<file path="src/rtl/fetch_sequencer.sv">
// Instruction fetch sequencer: walks the code ROM, decodes 1-3 word commands,
// and hands one masked instruction per handshake to the executor.
module fetch_sequencer #(
  parameter int          MEM_WORDS  = 58,
  parameter logic [31:0] START_ADDR = 32'd0,
  parameter logic [5:0]  HALT_OP    = 6'h3F
) (
  input  logic        clk,
  input  logic        rst_n,
  input  logic        start,
  output logic [31:0] rom_addr,
  input  logic [95:0] rom_data,
  output logic        instr_valid,
  input  logic        instr_ready,
  output logic [95:0] instr_data,
  output logic [1:0]  instr_len,
  output logic [31:0] instr_pc,
  input  logic        jump_valid,
  input  logic [31:0] jump_target,
  output logic        halted,
  output logic        fault,
  output logic [1:0]  fault_code,
  output logic [31:0] retired
);

  typedef enum logic [2:0] {
    s_idle,
    s_fetch,
    s_present,
    s_halted,
    s_fault
  } state_t;

  localparam logic [32:0] MEM_END = 33'(MEM_WORDS);

  state_t      state;
  logic [31:0] pc;
  logic [1:0]  dec_len;
  logic [5:0]  dec_op;
  logic [32:0] dec_end;
  logic [32:0] seq_next;
  logic [95:0] masked;
  logic        jump_bad;

  assign rom_addr = pc;
  assign dec_len  = rom_data[31:30];
  assign dec_op   = rom_data[29:24];
  assign dec_end  = {1'b0, pc} + {31'b0, dec_len};
  assign seq_next = {1'b0, pc} + {31'b0, instr_len};
  assign jump_bad = ({1'b0, jump_target} >= MEM_END);

  // Words beyond the command length are zeroed so the executor never sees
  // bytes belonging to the following command.
  always_comb begin
    masked = '0;
    case (dec_len)
      2'd1:    masked = {64'b0, rom_data[31:0]};
      2'd2:    masked = {32'b0, rom_data[63:0]};
      2'd3:    masked = rom_data;
      default: masked = '0;
    endcase
  end

  always_ff @(posedge clk or negedge rst_n) begin
    if (!rst_n) begin
      state       <= s_idle;
      pc          <= START_ADDR;
      instr_valid <= 1'b0;
      instr_data  <= '0;
      instr_len   <= '0;
      instr_pc    <= '0;
      halted      <= 1'b0;
      fault       <= 1'b0;
      fault_code  <= '0;
      retired     <= '0;
    end else begin
      case (state)
        s_idle: begin
          if (start) begin
            pc      <= START_ADDR;
            retired <= '0;
            state   <= s_fetch;
          end
        end

        s_fetch: begin
          if (dec_len == 2'd0) begin
            fault      <= 1'b1;
            fault_code <= 2'd1;
            state      <= s_fault;
          end else if (dec_end > MEM_END) begin
            fault      <= 1'b1;
            fault_code <= 2'd2;
            state      <= s_fault;
          end else if (dec_op == HALT_OP) begin
            halted <= 1'b1;
            state  <= s_halted;
          end else begin
            instr_data  <= masked;
            instr_len   <= dec_len;
            instr_pc    <= pc;
            instr_valid <= 1'b1;
            state       <= s_present;
          end
        end

        s_present: begin
          if (instr_ready) begin
            instr_valid <= 1'b0;
            retired     <= retired + 32'd1;
            if (jump_valid) begin
              if (jump_bad) begin
                fault      <= 1'b1;
                fault_code <= 2'd3;
                state      <= s_fault;
              end else begin
                pc    <= jump_target;
                state <= s_fetch;
              end
            // Running off the end of the ROM is caught here so FETCH never
            // addresses past the last valid word.
            end else if (seq_next >= MEM_END) begin
              fault      <= 1'b1;
              fault_code <= 2'd2;
              state      <= s_fault;
            end else begin
              pc    <= seq_next[31:0];
              state <= s_fetch;
            end
          end
        end

        s_halted, s_fault: begin
          if (start) begin
            halted     <= 1'b0;
            fault      <= 1'b0;
            fault_code <= '0;
            retired    <= '0;
            pc         <= START_ADDR;
            state      <= s_fetch;
          end
        end

        default: state <= s_idle;
      endcase
    end
  end

endmodule

</file>
<file path="config.mk">
export PLATFORM = ihp-sg13g2
export DESIGN_NAME = fetch_sequencer
export DESIGN_NICKNAME = d
export VERILOG_FILES = /design/src/rtl/fetch_sequencer.sv
export SDC_FILE = /design/constraint.sdc
export NUM_CORES = 1
export LEC_CHECK = 0
export ABC_CLOCK_PERIOD_IN_PS = 4800
export CORE_MARGIN = 30
export CORE_UTILIZATION = 35
export CTS_BUF_LIST = sg13g2_buf_2 sg13g2_buf_4 sg13g2_buf_8
export DETAILED_ROUTE_END_ITERATION = 10
export DONT_BUFFER_PORTS = 1
export MAX_ROUTING_LAYER = Metal4
export SLEW_MARGIN = 25
export SYNTH_ARGS = -nofsm -noshare
export SYNTH_HDL_FRONTEND = slang
export SYNTH_SLANG_ARGS = --single-unit
export TNS_END_PERCENT = 100
</file>
<file path="constraint.sdc">
create_clock -name clk -period 4.8 [get_ports clk]
set_input_delay 0.24 -clock clk [delete_from_list [all_inputs] [get_ports clk]]
set_output_delay 0.24 -clock clk [all_outputs]
set_load 0.05 [all_outputs]
</file>
==> results by group, run 1 <==
Outcome
  – Outcome: finished with violations
  – Failing checks: fanout limit

Clocking
  – CTS tree: done
  – Hold buffer count at cts: 5
  – CTS resizes: 0
  – CTS H-tree depth: 5
  – Clock Sinks: 200
  – Root buf cell: buf_8
  – Clock transition at path regs: 0.03 ns
  – CTS Buf Count: 49
  – # Post-CTS Setup Buffers: 0
  – Clock insertion delay at the later pin of the skew report: 0.32 ns
  – Bufs on Longest Clock Path: 3

Global routing
  – Initial antenna violation count: 0
  – Number of global-route vias before repair: 8441
  – Pin count of the biggest net entering global routing: 201
  – Grt total ovfl: 0
  – Global-route wire length before repair: 69410 µm
  – GRT Overall Usage: 0.1002

Place
  – PortBufs: 0
  – Dpl hpwl: 39250 µm
  – GP Congestion: 0.7832
  – Dpl ws: 1.280 ns

Route
  – Drt first-iter violations: 577
  – DRC viols: 0
  – WL/cell: 40.99 µm
  – Routed via count: 8775
  – Mean number of vias per cell: 7.169
  – Drt total wl: 50180 µm
  – 1st-pass router iterations: 4
  – Final ANT Viol Nets: 0

Setup path
  – Crit. End Element: flip-flop
  – CP Class: flip-flop to flip-flop
  – Worst EP arrival: 3.65 ns
  – Crit path launch: rom_addr[5]
  – Setup crit end: instr_data[57]
  – Critical path peak fanout: 8
  – CP Launch Type: flip-flop
  – Required @ worst endpoint: 4.98 ns
  – RR Startpoint: rom_addr[5]
  – Worst R2R Setup Slack: 1.32 ns
  – Worst R2R End: instr_data[57]
  – Worst r2r path cells: 13

Synthesis
  – Synth cell types: 34
  – Synthesis warning total: 1
  – Avg Cell Area, Syn: 16.28 µm²
  – Post-synthesis sequential area ratio: 0.5148
  – Syn nets: 1302
  – #FFs+latches synth: 200
  – Netlist Area Pre-Place: 19030 µm²
  – Mapped Cells: 1169

STA
  – Max-fanout violation count: 1
  – Fin worst setup slack: 1.320 ns
  – Slew @ Worst Pin: 0.6630 ns
  – Final setup violation count: 0
  – Endpoints failing hold: 0
  – Tcrit/Tclk final: 0.7249
  – Max-slew headroom: 0.7356
  – Worst Skew: 0.01657 ns
  – TNS Setup: 0 ns
  – Slew Limit Fails: 0
  – Max frequency: 287.4 MHz
  – RSZ-0062 raised after global routing: false
  – Period minus WS final: 3.480 ns

Floorplan
  – Die Ht: 293.2 µm
  – Tapcell Cnt: 0
  – Die Span X: 293.2 µm
  – FP Rows: 61
  – Initial Utilization: 0.3546
  – Ports: 332
  – Die area: 85960 µm²
  – Core box area: 53680 µm²

Layout
  – # fillers: 3337
  – Final net count: 1351
  – Most common cell after layout, fill and taps aside: nand2_1
  – Most frequent cells in the layout: 238 x nand2_1, 200 x dfrbpq_1, 145 x o21ai_1, 88 x buf_1, 68 x nor2_1
  – Layout cell share with drive strength beyond 1: 0.04493
  – P&R area growth vs syn: 4.500%
  – Antenna cells: 0

Power
  – Clock power frac: 0.218
  – Switching power: 1915 µW
  – Pwr Density: 290.0 nW/µm²
  – Comb pwr share: 0.136
  – Leak Pwr: 2.214 µW
  – Internal: 3850 µW
  – Peak VDD IR: 6390 µV
  – Sequential power share: 0.647
  – Sw Share: 0.3320

Run
  – Max cap viols: 0

Min path
  – HP Class: input pin to flip-flop
==> cells in the mapped netlist, drive strengths merged <==
| cell | count | share of area |
|---|---|---|
| or3 | 2 | 0.0013 |
| o21ai | 145 | 0.069 |
| buf | 116 | 0.074 |
| a221oi | 12 | 0.0092 |
| a22oi | 10 | 0.0057 |
| nand3b | 2 | 0.0013 |
| nand2 | 239 | 0.091 |
| nand2b | 12 | 0.0057 |
| mux2 | 11 | 0.010 |
| xor2 | 13 | 0.0099 |
| xnor2 | 14 | 0.011 |
| and4 | 12 | 0.0092 |
| dfrbpq | 200 | 0.51 |
| a21oi | 40 | 0.019 |
| inv | 22 | 0.0063 |
| or4 | 6 | 0.0046 |
| nor2b | 10 | 0.0048 |
| nor2 | 68 | 0.026 |
| nor4 | 26 | 0.017 |
| or2 | 9 | 0.0043 |
| and3 | 14 | 0.0093 |
| nor3 | 18 | 0.0086 |
| a21o | 17 | 0.011 |
| and2 | 60 | 0.029 |
| nand4 | 45 | 0.026 |
| nand3 | 46 | 0.022 |
==> power groups by stage <==
stage	clock network [µW]	registers, µW	logic, µW
2_1_floorplan	0	3590	726
3_3_place_gp	0	3760	741
3_5_place_dp	0	3770	762
4_1_cts	1280	3740	770
5_1_grt	1340	3770	881
6_report	1260	3730	782
==> cell type report <==
class	instances	area (µm²)	share of cell area
repair buffers	114	1063	0.05346
flip-flops and latches	200	9798	0.4926
multi-input cells	831	7709	0.3876
inverters	22	119.8	0.006021
clock buffers	49	1156	0.05811
clock inverters	8	43.55	0.002189
==> stage by stage <==
| stage | cell area [µm²] | std cells | utilization | power, µW | hold slack (ns) |
|---|---|---|---|---|---|
| finish | 19890 | 1224 | 0.3705 | 5767 | 0.04003 |
| global route | 19890 | 1224 | 0.3705 | 5993 | -0.00009007 |
| CTS | 19550 | 1203 | 0.3641 | 5790 | 0.0005541 |
| detailed placement | 18270 | 1141 | 0.3403 | 4528 | 0.3246 |
| global placement | 18270 | 1141 | 0.3403 | 4506 | 0.3305 |
| floorplan | 19030 | 1169 | - | 4317 | 0.3370 |
==> critical path, cell delays in order (launching register included) <==
cell and delay (ns):
dfrbpq_1 0.46, nand4_1 0.45, or4_1 0.36, buf_1 0.18, nor2_1 0.16, nand3_1 0.11, a221oi_1 0.21, and4_1 0.28
nand4_1 0.34, buf_1 0.20, buf_1 0.15, buf_1 0.16, buf_1 0.16, o21ai_1 0.12
==> registers in the layout (all words and copies together) (netlist names) <==
name,cells
fault_code,2
halted,1
retired,32
rom_addr,32
instr_valid,1
instr_data,96
state,3
instr_pc,32
fault,1
==> worst min path at each step <==
stage,from,endpoint,cells past startpoint
after CTS,rom_data[95],instr_data[95],2
final,rom_data[20],instr_data[20],2
after floorplan,rst_n,fault,0
after detailed placement,start,halted,1
after global routing,rom_data[46],instr_data[46],2
after global placement,start,halted,1
==> per-layer routing <==
metal   vias up  GRT usage  wire length [µm]
Metal5        -          -                 0
Metal4        0  0.0002490              1662
Metal3      288     0.1332             25660
Metal2     4245     0.1586             22850
Metal1     4242          -                 -
==> kinds of logic (layout without fill, tap and decap cells) <==
group           count (synthesis)  in the layout  share of synthesized area
buf+inv                       138            193                    0.08017
xor+xnor                       27             27                    0.02059
flops                         200            200                     0.5148
mux                            11             11                    0.01049
simple gates                  569            569                     0.2592
compound gates                224            224                     0.1148
(Power assumes the default switching activity.)
==> run 2, diff against run 1 <==
--- a/config.mk
+++ b/config.mk
@@ -5,7 +5,8 @@
 export SDC_FILE = /design/constraint.sdc
 export NUM_CORES = 1
 export LEC_CHECK = 0
-export ABC_CLOCK_PERIOD_IN_PS = 4800
+export ABC_AREA = 1
+export ABC_CLOCK_PERIOD_IN_PS = 2950
 export CORE_MARGIN = 30
 export CORE_UTILIZATION = 35
 export CTS_BUF_LIST = sg13g2_buf_2 sg13g2_buf_4 sg13g2_buf_8
==> constraint.sdc (replaced) <==
create_clock -name clk -period 2.95 [get_ports clk]
set_input_delay 0.1475 -clock clk [delete_from_list [all_inputs] [get_ports clk]]
set_output_delay 0.1475 -clock clk [all_outputs]
set_load 0.05 [all_outputs]
==> run 2 against run 1 <==
  * The flow finishes with violations (hold timing, fanout limit)
  * Global-route usage increased by 0.82 points
  * Critical path depth is 3 higher
  * Count of clock-buffer cells in the layout unchanged
  * Sequential share of layout area decreased by 2.1 points
  * Synthesized cell count rose by 0.86%
  * Combinational power increased by 91%
  * Register-to-register slack worse by 1.1 ns
  * Final area increased by 4.5%
  * Clock skew down 0.0068 ns
  * First-iteration DRC count shrank 22%
  * Maximum frequency up 29%
==> results by group, run 2 <==
Outcome
  – Outcome: finished with violations
  – Failing checks: hold timing, fanout limit

Global routing
  – Pin count of the biggest net entering global routing: 201 (unchanged)
  – Number of global-route vias before repair: 8757 (+3.7%)
  – Grt total ovfl: 0 (unchanged)
  – GRT Overall Usage: 0.1084 (+0.008158)
  – Initial antenna violation count: 0 (unchanged)
  – Global-route wire length before repair: 71300 µm (+2.7%)

Route
  – Drt first-iter violations: 451 (-22%)
  – Mean number of vias per cell: 6.285 (-12%)
  – Final ANT Viol Nets: 0 (unchanged)
  – 1st-pass router iterations: 5 (+1)
  – Drt total wl: 50820 µm (+1.3%)
  – Routed via count: 8623 (-1.7%)
  – WL/cell: 37.04 µm (-9.6%)
  – DRC viols: 0 (unchanged)

Synthesis
  – #FFs+latches synth: 200 (unchanged)
  – Synthesis warning total: 1 (unchanged)
  – Mapped Cells: 1179 (+0.86%)
  – Top cells by count, synth: 301 x nand2_1, 200 x dfrbpq_1, 134 x inv_1, 124 x o21ai_1, 119 x nor2_1
  – Yosys top cell area share: 0.5421 (+0.02728)
  – Avg Cell Area, Syn: 15.33 µm² (-5.8%)
  – Netlist Area Pre-Place: 18080 µm² (-5.0%)
  – Area leader, netlist: dfrbpq_1
  – Most common cell in the synthesized netlist: nand2_1
  – Top FF cell, synth: dfrbpq_1
  – Syn nets: 1312 (+0.77%)
  – Largest cells by area after synthesis: dfrbpq_1 54%, nand2_1 12%, o21ai_1 6.2%
  – Synth cell types: 32 (-5.9%)
  – Post-synthesis sequential area ratio: 0.5421 (+0.02728)

Layout
  – Layout cell share with drive strength beyond 1: 0.06050 (+0.01556)
  – Most common cell after layout, fill and taps aside: nand2_1
  – Antenna cells: 0 (unchanged)
  – Final net count: 1499 (+11%)
  – Register with the most flip-flops: instr_data
  – Max reg flops: 96 (unchanged)
  – P&R area growth vs syn: 15.01%
  – Cell Count, Final, Fillers Out: 1372 (+12%)
  – Most frequent cells in the layout: 301 x nand2_1, 200 x dfrbpq_1, 142 x inv_1, 124 x o21ai_1, 119 x nor2_1
  – Final Cell Area: 20790 µm² (+4.5%)

STA
  – TNS Setup: 0 ns (unchanged)
  – Period minus WS final: 2.693 ns (-0.7861 ns)
  – Endpoints failing hold: 12 (+12)
  – Max-fanout violation count: 1 (unchanged)
  – Max frequency: 371.3 MHz (+29%)
  – Fin worst setup slack: 0.2565 ns (-1.064 ns)
  – RSZ-0062 raised after global routing: false
  – Hold_ws: -0.02206 ns (-0.06209 ns)
  – Tcrit/Tclk final: 0.9130 (+0.1881)
  – Worst Skew: 0.009779 ns (-0.006793 ns)
  – Slew @ Worst Pin: 0.5224 ns (-0.1406 ns)
  – Slew Limit Fails: 0 (unchanged)
  – Final setup violation count: 0 (unchanged)
  – Max-slew headroom: 0.7917 (+0.05609)

Setup path
  – CP Class: flip-flop to flip-flop
  – Worst EP arrival: 2.88 ns (-0.77 ns)
  – Max incr delay on CP: 0.25 ns (-0.21 ns)
  – Critical path buffer and inverter count: 2 (-3)
  – Crit-path slowest cell: o21ai_1
  – Worst r2r path cells: 16 (+3)
  – Critical Path Stages: 16 (+3)
  – Worst R2R End: rom_addr[25]
  – RR Startpoint: rom_addr[0]
  – Crit. End Element: flip-flop
  – Critical path peak fanout: 8 (unchanged)
  – Worst R2R Setup Slack: 0.26 ns (-1.06 ns)
  – CP Launch Type: flip-flop
  – Required @ worst endpoint: 3.14 ns (-1.84 ns)
  – CP most frequent cell: nand3_1
  – CP delay by family, top: simple AND/OR/NAND/NOR gates
  – Critical-path cell list: nand2_1 -> o21ai_1 -> nand3_1 -> nor2_1 -> nand3_1 -> xnor2_1 -> nand2_1 -> nor2_1 -> nand3_1 -> nor2b_1 -> nand2_1 -> nand3_1 -> nand2_2 -> inv_4 -> buf_1 -> nor2_1

Place
  – GP Congestion: 0.7834 (about the same)
  – Placed cell count: 1218 (+6.7%)
  – PortBufs: 0 (unchanged)
  – Dpl ws: 0.1667 ns (-1.113 ns)
  – Placement-stage cell area: 18010 µm² (-1.4%)
  – Dpl hpwl: 38700 µm (-1.4%)

Clocking
  – CTS Buf Count: 49 (unchanged)
  – CTS tree: done
  – Clock transition at path regs: 0.03 ns (about the same)
  – Clock insertion delay at the later pin of the skew report: 0.31 ns (about the same)
  – Clock Sinks: 200 (unchanged)
  – Root buf cell: buf_8
  – Bufs on Longest Clock Path: 3 (unchanged)
  – CTS H-tree depth: 5 (unchanged)

Power
  – Peak VDD IR: 5375 µV (-16%)
  – Pwr Density: 458.8 nW/µm² (+58%)
  – Leak Pwr: 2.032 µW (-8.2%)

Floorplan
  – Initial Utilization: 0.3518 (-0.002806)
  – FP Rows: 60 (-1.6%)
  – Die area: 82510 µm² (-4.0%)
  – Core box area: 51380 µm² (-4.3%)
  – Ports: 332 (unchanged)
  – Die Span X: 287.3 µm (-2.0%)
  – Tapcell Cnt: 0 (unchanged)
  – Die Ht: 287.3 µm (-2.0%)

Min path
  – HP Class: input pin to asynchronous set/reset pin

Run
  – Max cap viols: 0 (unchanged)
==> run 2: cell types whose count changed after synthesis, sizes merged, moves of 19 or more <==
cell / change
inv: +118
nand2: +72
buf: -68
nor2: +58
and2: -56
nand4: -35
nor2b: +29
nor3: +25
xnor2: +23
o21ai: -21
a21oi: -20
nor4: -19
==> run 2: metrics by stage <==
step / utilization / hold WS, ns / power [µW]
final: 0.4046 / -0.02206 / 9537
after global routing: 0.4046 / 0.01419 / 9973
after CTS: 0.4044 / 0.01746 / 9607
after detailed placement: 0.3505 / 0.2609 / 7474
after global placement: 0.3505 / 0.2587 / 7437
after floorplan: - / 0.2445 / 7006
==> run 2: logic make-up after synthesis <==
| kind of cell | after synthesis | synth area share |
|---|---|---|
| AO/OA/AOI/OAI | 148 | 0.07488 |
| XOR/XNOR | 38 | 0.03052 |
| buffers and inverters | 188 | 0.08302 |
| flip-flops | 200 | 0.5421 |
| AND/OR/NAND/NOR | 605 | 0.2695 |
==> run 2: area by class of cell <==
| class | count | area [µm²] |
|---|---|---|
| clock buffers | 49 | 1156 |
| clock inverters | 8 | 43.55 |
| repair buffers | 184 | 2215 |
| flip-flops and latches | 200 | 9798 |
| multi-input cells | 791 | 6777 |
| fillers | 3122 | 30600 |
| inverters | 140 | 798.3 |
==> run 2: what timing repair did <==
action / CTS / global route
setup buffers: 0 / 1
hold endpoints to repair: 96 / 0
resized for setup: 0 / 1
setup endpoints to repair: 0 / 18
hold buffers: 96 / 0
==> run 2: where the power goes <==
group	total (µW)	internal, µW	switching (µW)
Combinational	1490	475	1010
Clock	2040	1230	808
Sequential	6010	4630	1390
==> run 2: routing by layer <==
metal	share of wire	track usage	wire, µm	up-vias
Metal3	0.46	0.1280	23460	272
Metal1	-	-	-	4250
Metal4	0.043	0.004025	2163	0
Metal2	0.50	0.1880	25200	4101
Metal5	0	-	0	-
==> run 2: worst max-delay path by stage <==
stage                            from             end  slack, ns
after floorplan           rom_addr[2]  instr_data[42]       0.78
after global placement    rom_addr[1]     instr_pc[3]       0.22
after detailed placement  rom_addr[1]     instr_pc[3]       0.17
after CTS                 rom_addr[1]     instr_pc[3]       0.13
after global routing      rom_addr[0]    rom_addr[25]      0.005
final                     rom_addr[0]    rom_addr[25]       0.26
==> run 2: worst register-to-register path, stage by stage, from the launching register on <==
cell and delay [ns]:
dfrbpq_1 0.20, nand2_1 0.12, o21ai_1 0.25, nand3_1 0.14, nor2_1 0.19, nand3_1 0.25
xnor2_1 0.13, nand2_1 0.08, nor2_1 0.13, nand3_1 0.11, nor2b_1 0.07, nand2_1 0.13
nand3_1 0.20, nand2_2 0.21, inv_4 0.12, buf_1 0.18, nor2_1 0.06
==> run 3, diff against run 2 <==
--- a/config.mk
+++ b/config.mk
@@ -9,7 +9,6 @@
 export ABC_CLOCK_PERIOD_IN_PS = 2950
 export CORE_MARGIN = 30
 export CORE_UTILIZATION = 35
-export CTS_BUF_LIST = sg13g2_buf_2 sg13g2_buf_4 sg13g2_buf_8
 export DETAILED_ROUTE_END_ITERATION = 10
 export DONT_BUFFER_PORTS = 1
 export MAX_ROUTING_LAYER = Metal4
==> run 3 against run 2 <==
  * The run still ends with hold timing, fanout limit unresolved
  * Via count increased by 1.7%
  * Non-clock buffer count increased by 11
  * Critical path depth up 1
  * Clock power increased by 23%
  * Critical path type unchanged
  * Critical endpoint is now instr_data[53]
  * Largest cell class unchanged
==> results by group, run 3 (same netlist as run 2, synthesis figures left out) <==
Place
  – Dpl ws: 0.1667 ns (unchanged)
  – GP Congestion: 0.7834 (unchanged)
  – PortBufs: 0 (unchanged)
  – Dpl hpwl: 38700 µm (unchanged)

Setup path
  – Worst r2r path cells: 17 (+1)
  – CP Launch Type: flip-flop
  – CP Class: flip-flop to flip-flop
  – Critical path peak fanout: 8 (unchanged)
  – Worst R2R Setup Slack: 0.27 ns (+0.02 ns)
  – Worst EP arrival: 2.93 ns (+0.05 ns)
  – Required @ worst endpoint: 3.20 ns (+0.06 ns)
  – Worst R2R End: instr_data[53]
  – RR Startpoint: rom_addr[14]
  – Crit path launch: rom_addr[14]
  – Crit. End Element: flip-flop

Clocking
  – Clock transition at path regs: 0.03 ns (about the same)
  – CTS tree: done
  – CTS Buf Count: 49 (unchanged)
  – Clock Sinks: 200 (unchanged)
  – Root buf cell: buf_8
  – Clock insertion delay at the later pin of the skew report: 0.38 ns (+0.07 ns)
  – Bufs on Longest Clock Path: 3 (unchanged)
  – CTS H-tree depth: 5 (unchanged)

Floorplan
  – Die Ht: 287.3 µm (unchanged)
  – FP Rows: 60 (unchanged)
  – Initial Utilization: 0.3518 (unchanged)
  – Die Span X: 287.3 µm (unchanged)
  – Core box area: 51380 µm² (unchanged)
  – Die area: 82510 µm² (unchanged)
  – Tapcell Cnt: 0 (unchanged)
  – Ports: 332 (unchanged)

Global routing
  – Initial antenna violation count: 0 (unchanged)
  – Global-route wire length before repair: 72460 µm (+1.6%)
  – Pin count of the biggest net entering global routing: 201 (unchanged)
  – Grt total ovfl: 0 (unchanged)
  – Number of global-route vias before repair: 8816 (+0.67%)
  – GRT Overall Usage: 0.1102 (+0.001860)

STA
  – Worst Skew: 0.01010 ns (+0.0003189 ns)
  – RSZ-0062 raised after global routing: false
  – Final setup violation count: 0 (unchanged)
  – Fin worst setup slack: 0.2734 ns (+0.01685 ns)
  – Max-slew headroom: 0.7862 (-0.005490)
  – Endpoints failing hold: 37 (+25)
  – Period minus WS final: 2.677 ns (-0.01685 ns)
  – TNS Setup: 0 ns (unchanged)
  – Tcrit/Tclk final: 0.9073 (-0.005713)
  – Max frequency: 373.6 MHz (+0.63%)
  – Hold_ws: -0.08773 ns (-0.06567 ns)
  – Max-fanout violation count: 1 (unchanged)
  – Slew @ Worst Pin: 0.5361 ns (+0.01376 ns)
  – Slew Limit Fails: 0 (unchanged)

Layout
  – Register with the most flip-flops: instr_data
  – Max reg flops: 96 (unchanged)
  – # fillers: 3092 (-0.96%)
  – Final net count: 1510 (+0.73%)
  – Most frequent cells in the layout: 301 x nand2_1, 200 x dfrbpq_1, 142 x inv_1, 124 x o21ai_1, 119 x nor2_1
  – Layout cell share with drive strength beyond 1: 0.06218 (+0.001688)
  – P&R area growth vs syn: 17.96%
  – Most common cell after layout, fill and taps aside: nand2_1
  – Antenna cells: 0 (unchanged)

Route
  – Routed via count: 8772 (+1.7%)
  – DRC viols: 0 (unchanged)
  – 1st-pass router iterations: 5 (unchanged)
  – Drt first-iter violations: 495 (+9.8%)
  – WL/cell: 37.49 µm (+1.2%)
  – Mean number of vias per cell: 6.343 (+0.92%)
  – Drt total wl: 51840 µm (+2.0%)
  – Final ANT Viol Nets: 0 (unchanged)

Outcome
  – Failing checks: hold timing, fanout limit
  – Outcome: finished with violations

Power
  – Pwr Density: 471.4 nW/µm² (+2.7%)
  – Internal: 6751 µW (+6.7%)
  – Sequential power share: 0.599 (-0.032)
  – Leak Pwr: 2.011 µW (-1.0%)
  – Peak VDD IR: 10150 µV (+89%)
  – Comb pwr share: 0.153 (-0.003)
  – Sw Share: 0.3281 (-0.008239)
  – Clock power frac: 0.249 (+0.035)
  – Switching power: 3297 µW (+2.8%)

Run
  – Max cap viols: 0 (unchanged)

Min path
  – HP Class: input pin to asynchronous set/reset pin
[run 3: worst max-delay path, cell delays in order, from the launching register on]
cell and delay (ns):
dfrbpq_1 0.22, nand2_1 0.15, nor2_2 0.16, nand2_2 0.10
nor3_2 0.14, nand3_1 0.19, nor2_2 0.11, nand2_1 0.07
xnor2_1 0.11, nor2_1 0.09, nand2_1 0.07, nor3_2 0.15
nand2_2 0.16, buf_2 0.17, buf_1 0.16, nand2_1 0.06
o21ai_1 0.05, dlygate4sd3_1 0.37
[run 3: how the worst max path moves through the flow]
stage / slack, ns / cells after the start / endpoint
global route: 0.04 / 17 / instr_data[58]
CTS: 0.12 / 14 / instr_data[53]
global placement: 0.22 / 14 / instr_pc[3]
finish: 0.27 / 17 / instr_data[53]
detailed placement: 0.17 / 14 / instr_pc[3]
floorplan: 0.78 / 17 / instr_data[42]
[run 3: layout make-up]
class / count / area [µm²] / share of cell area
Timing Repair Buffer: 195 / 2395 / 0.1123
Clock inverter: 8 / 43.55 / 0.002042
Multi-Input combinational cell: 791 / 6782 / 0.3181
Inverter: 140 / 798.3 / 0.03744
Sequential cell: 200 / 9798 / 0.4595
Clock buffer: 49 / 1504 / 0.07055
[run 3: power groups by stage]
stage	Sequential (µW)	Combinational, µW	Clock (µW)
after floorplan	5890	1120	0
after global placement	6070	1370	0
after detailed placement	6070	1410	0
after CTS	6040	1520	2540
after global routing	6090	1740	2650
final	6020	1530	2500
[run 3: timing repair]
action	4_1_cts	5_1_grt
setup buffers	0	2
endpoints found under the hold margin	101	1
endpoints found under the setup margin	0	30
resized for setup	0	3
hold buffers	105	1
[run 3: through the flow]
| stage | utilization | area (µm²) | power [µW] | cells | hold slack (ns) |
|---|---|---|---|---|---|
| floorplan | - | 18080 | 7006 | 1179 | 0.2445 |
| global placement | 0.3505 | 18010 | 7437 | 1218 | 0.2587 |
| detailed placement | 0.3505 | 18010 | 7474 | 1218 | 0.2609 |
| CTS | 0.4140 | 21270 | 10100 | 1380 | 0.01255 |
| global route | 0.4149 | 21320 | 10480 | 1383 | 0.02766 |
| finish | 0.4149 | 21320 | 10050 | 1383 | -0.08773 |
[run 3: metal layers]
layer	track usage	routed length [µm]	vias to the layer above
Metal2	0.1935	25920	4206
Metal3	0.1284	23700	288
Metal1	-	-	4278
Metal4	0.004025	2231	0
Metal5	-	0	-
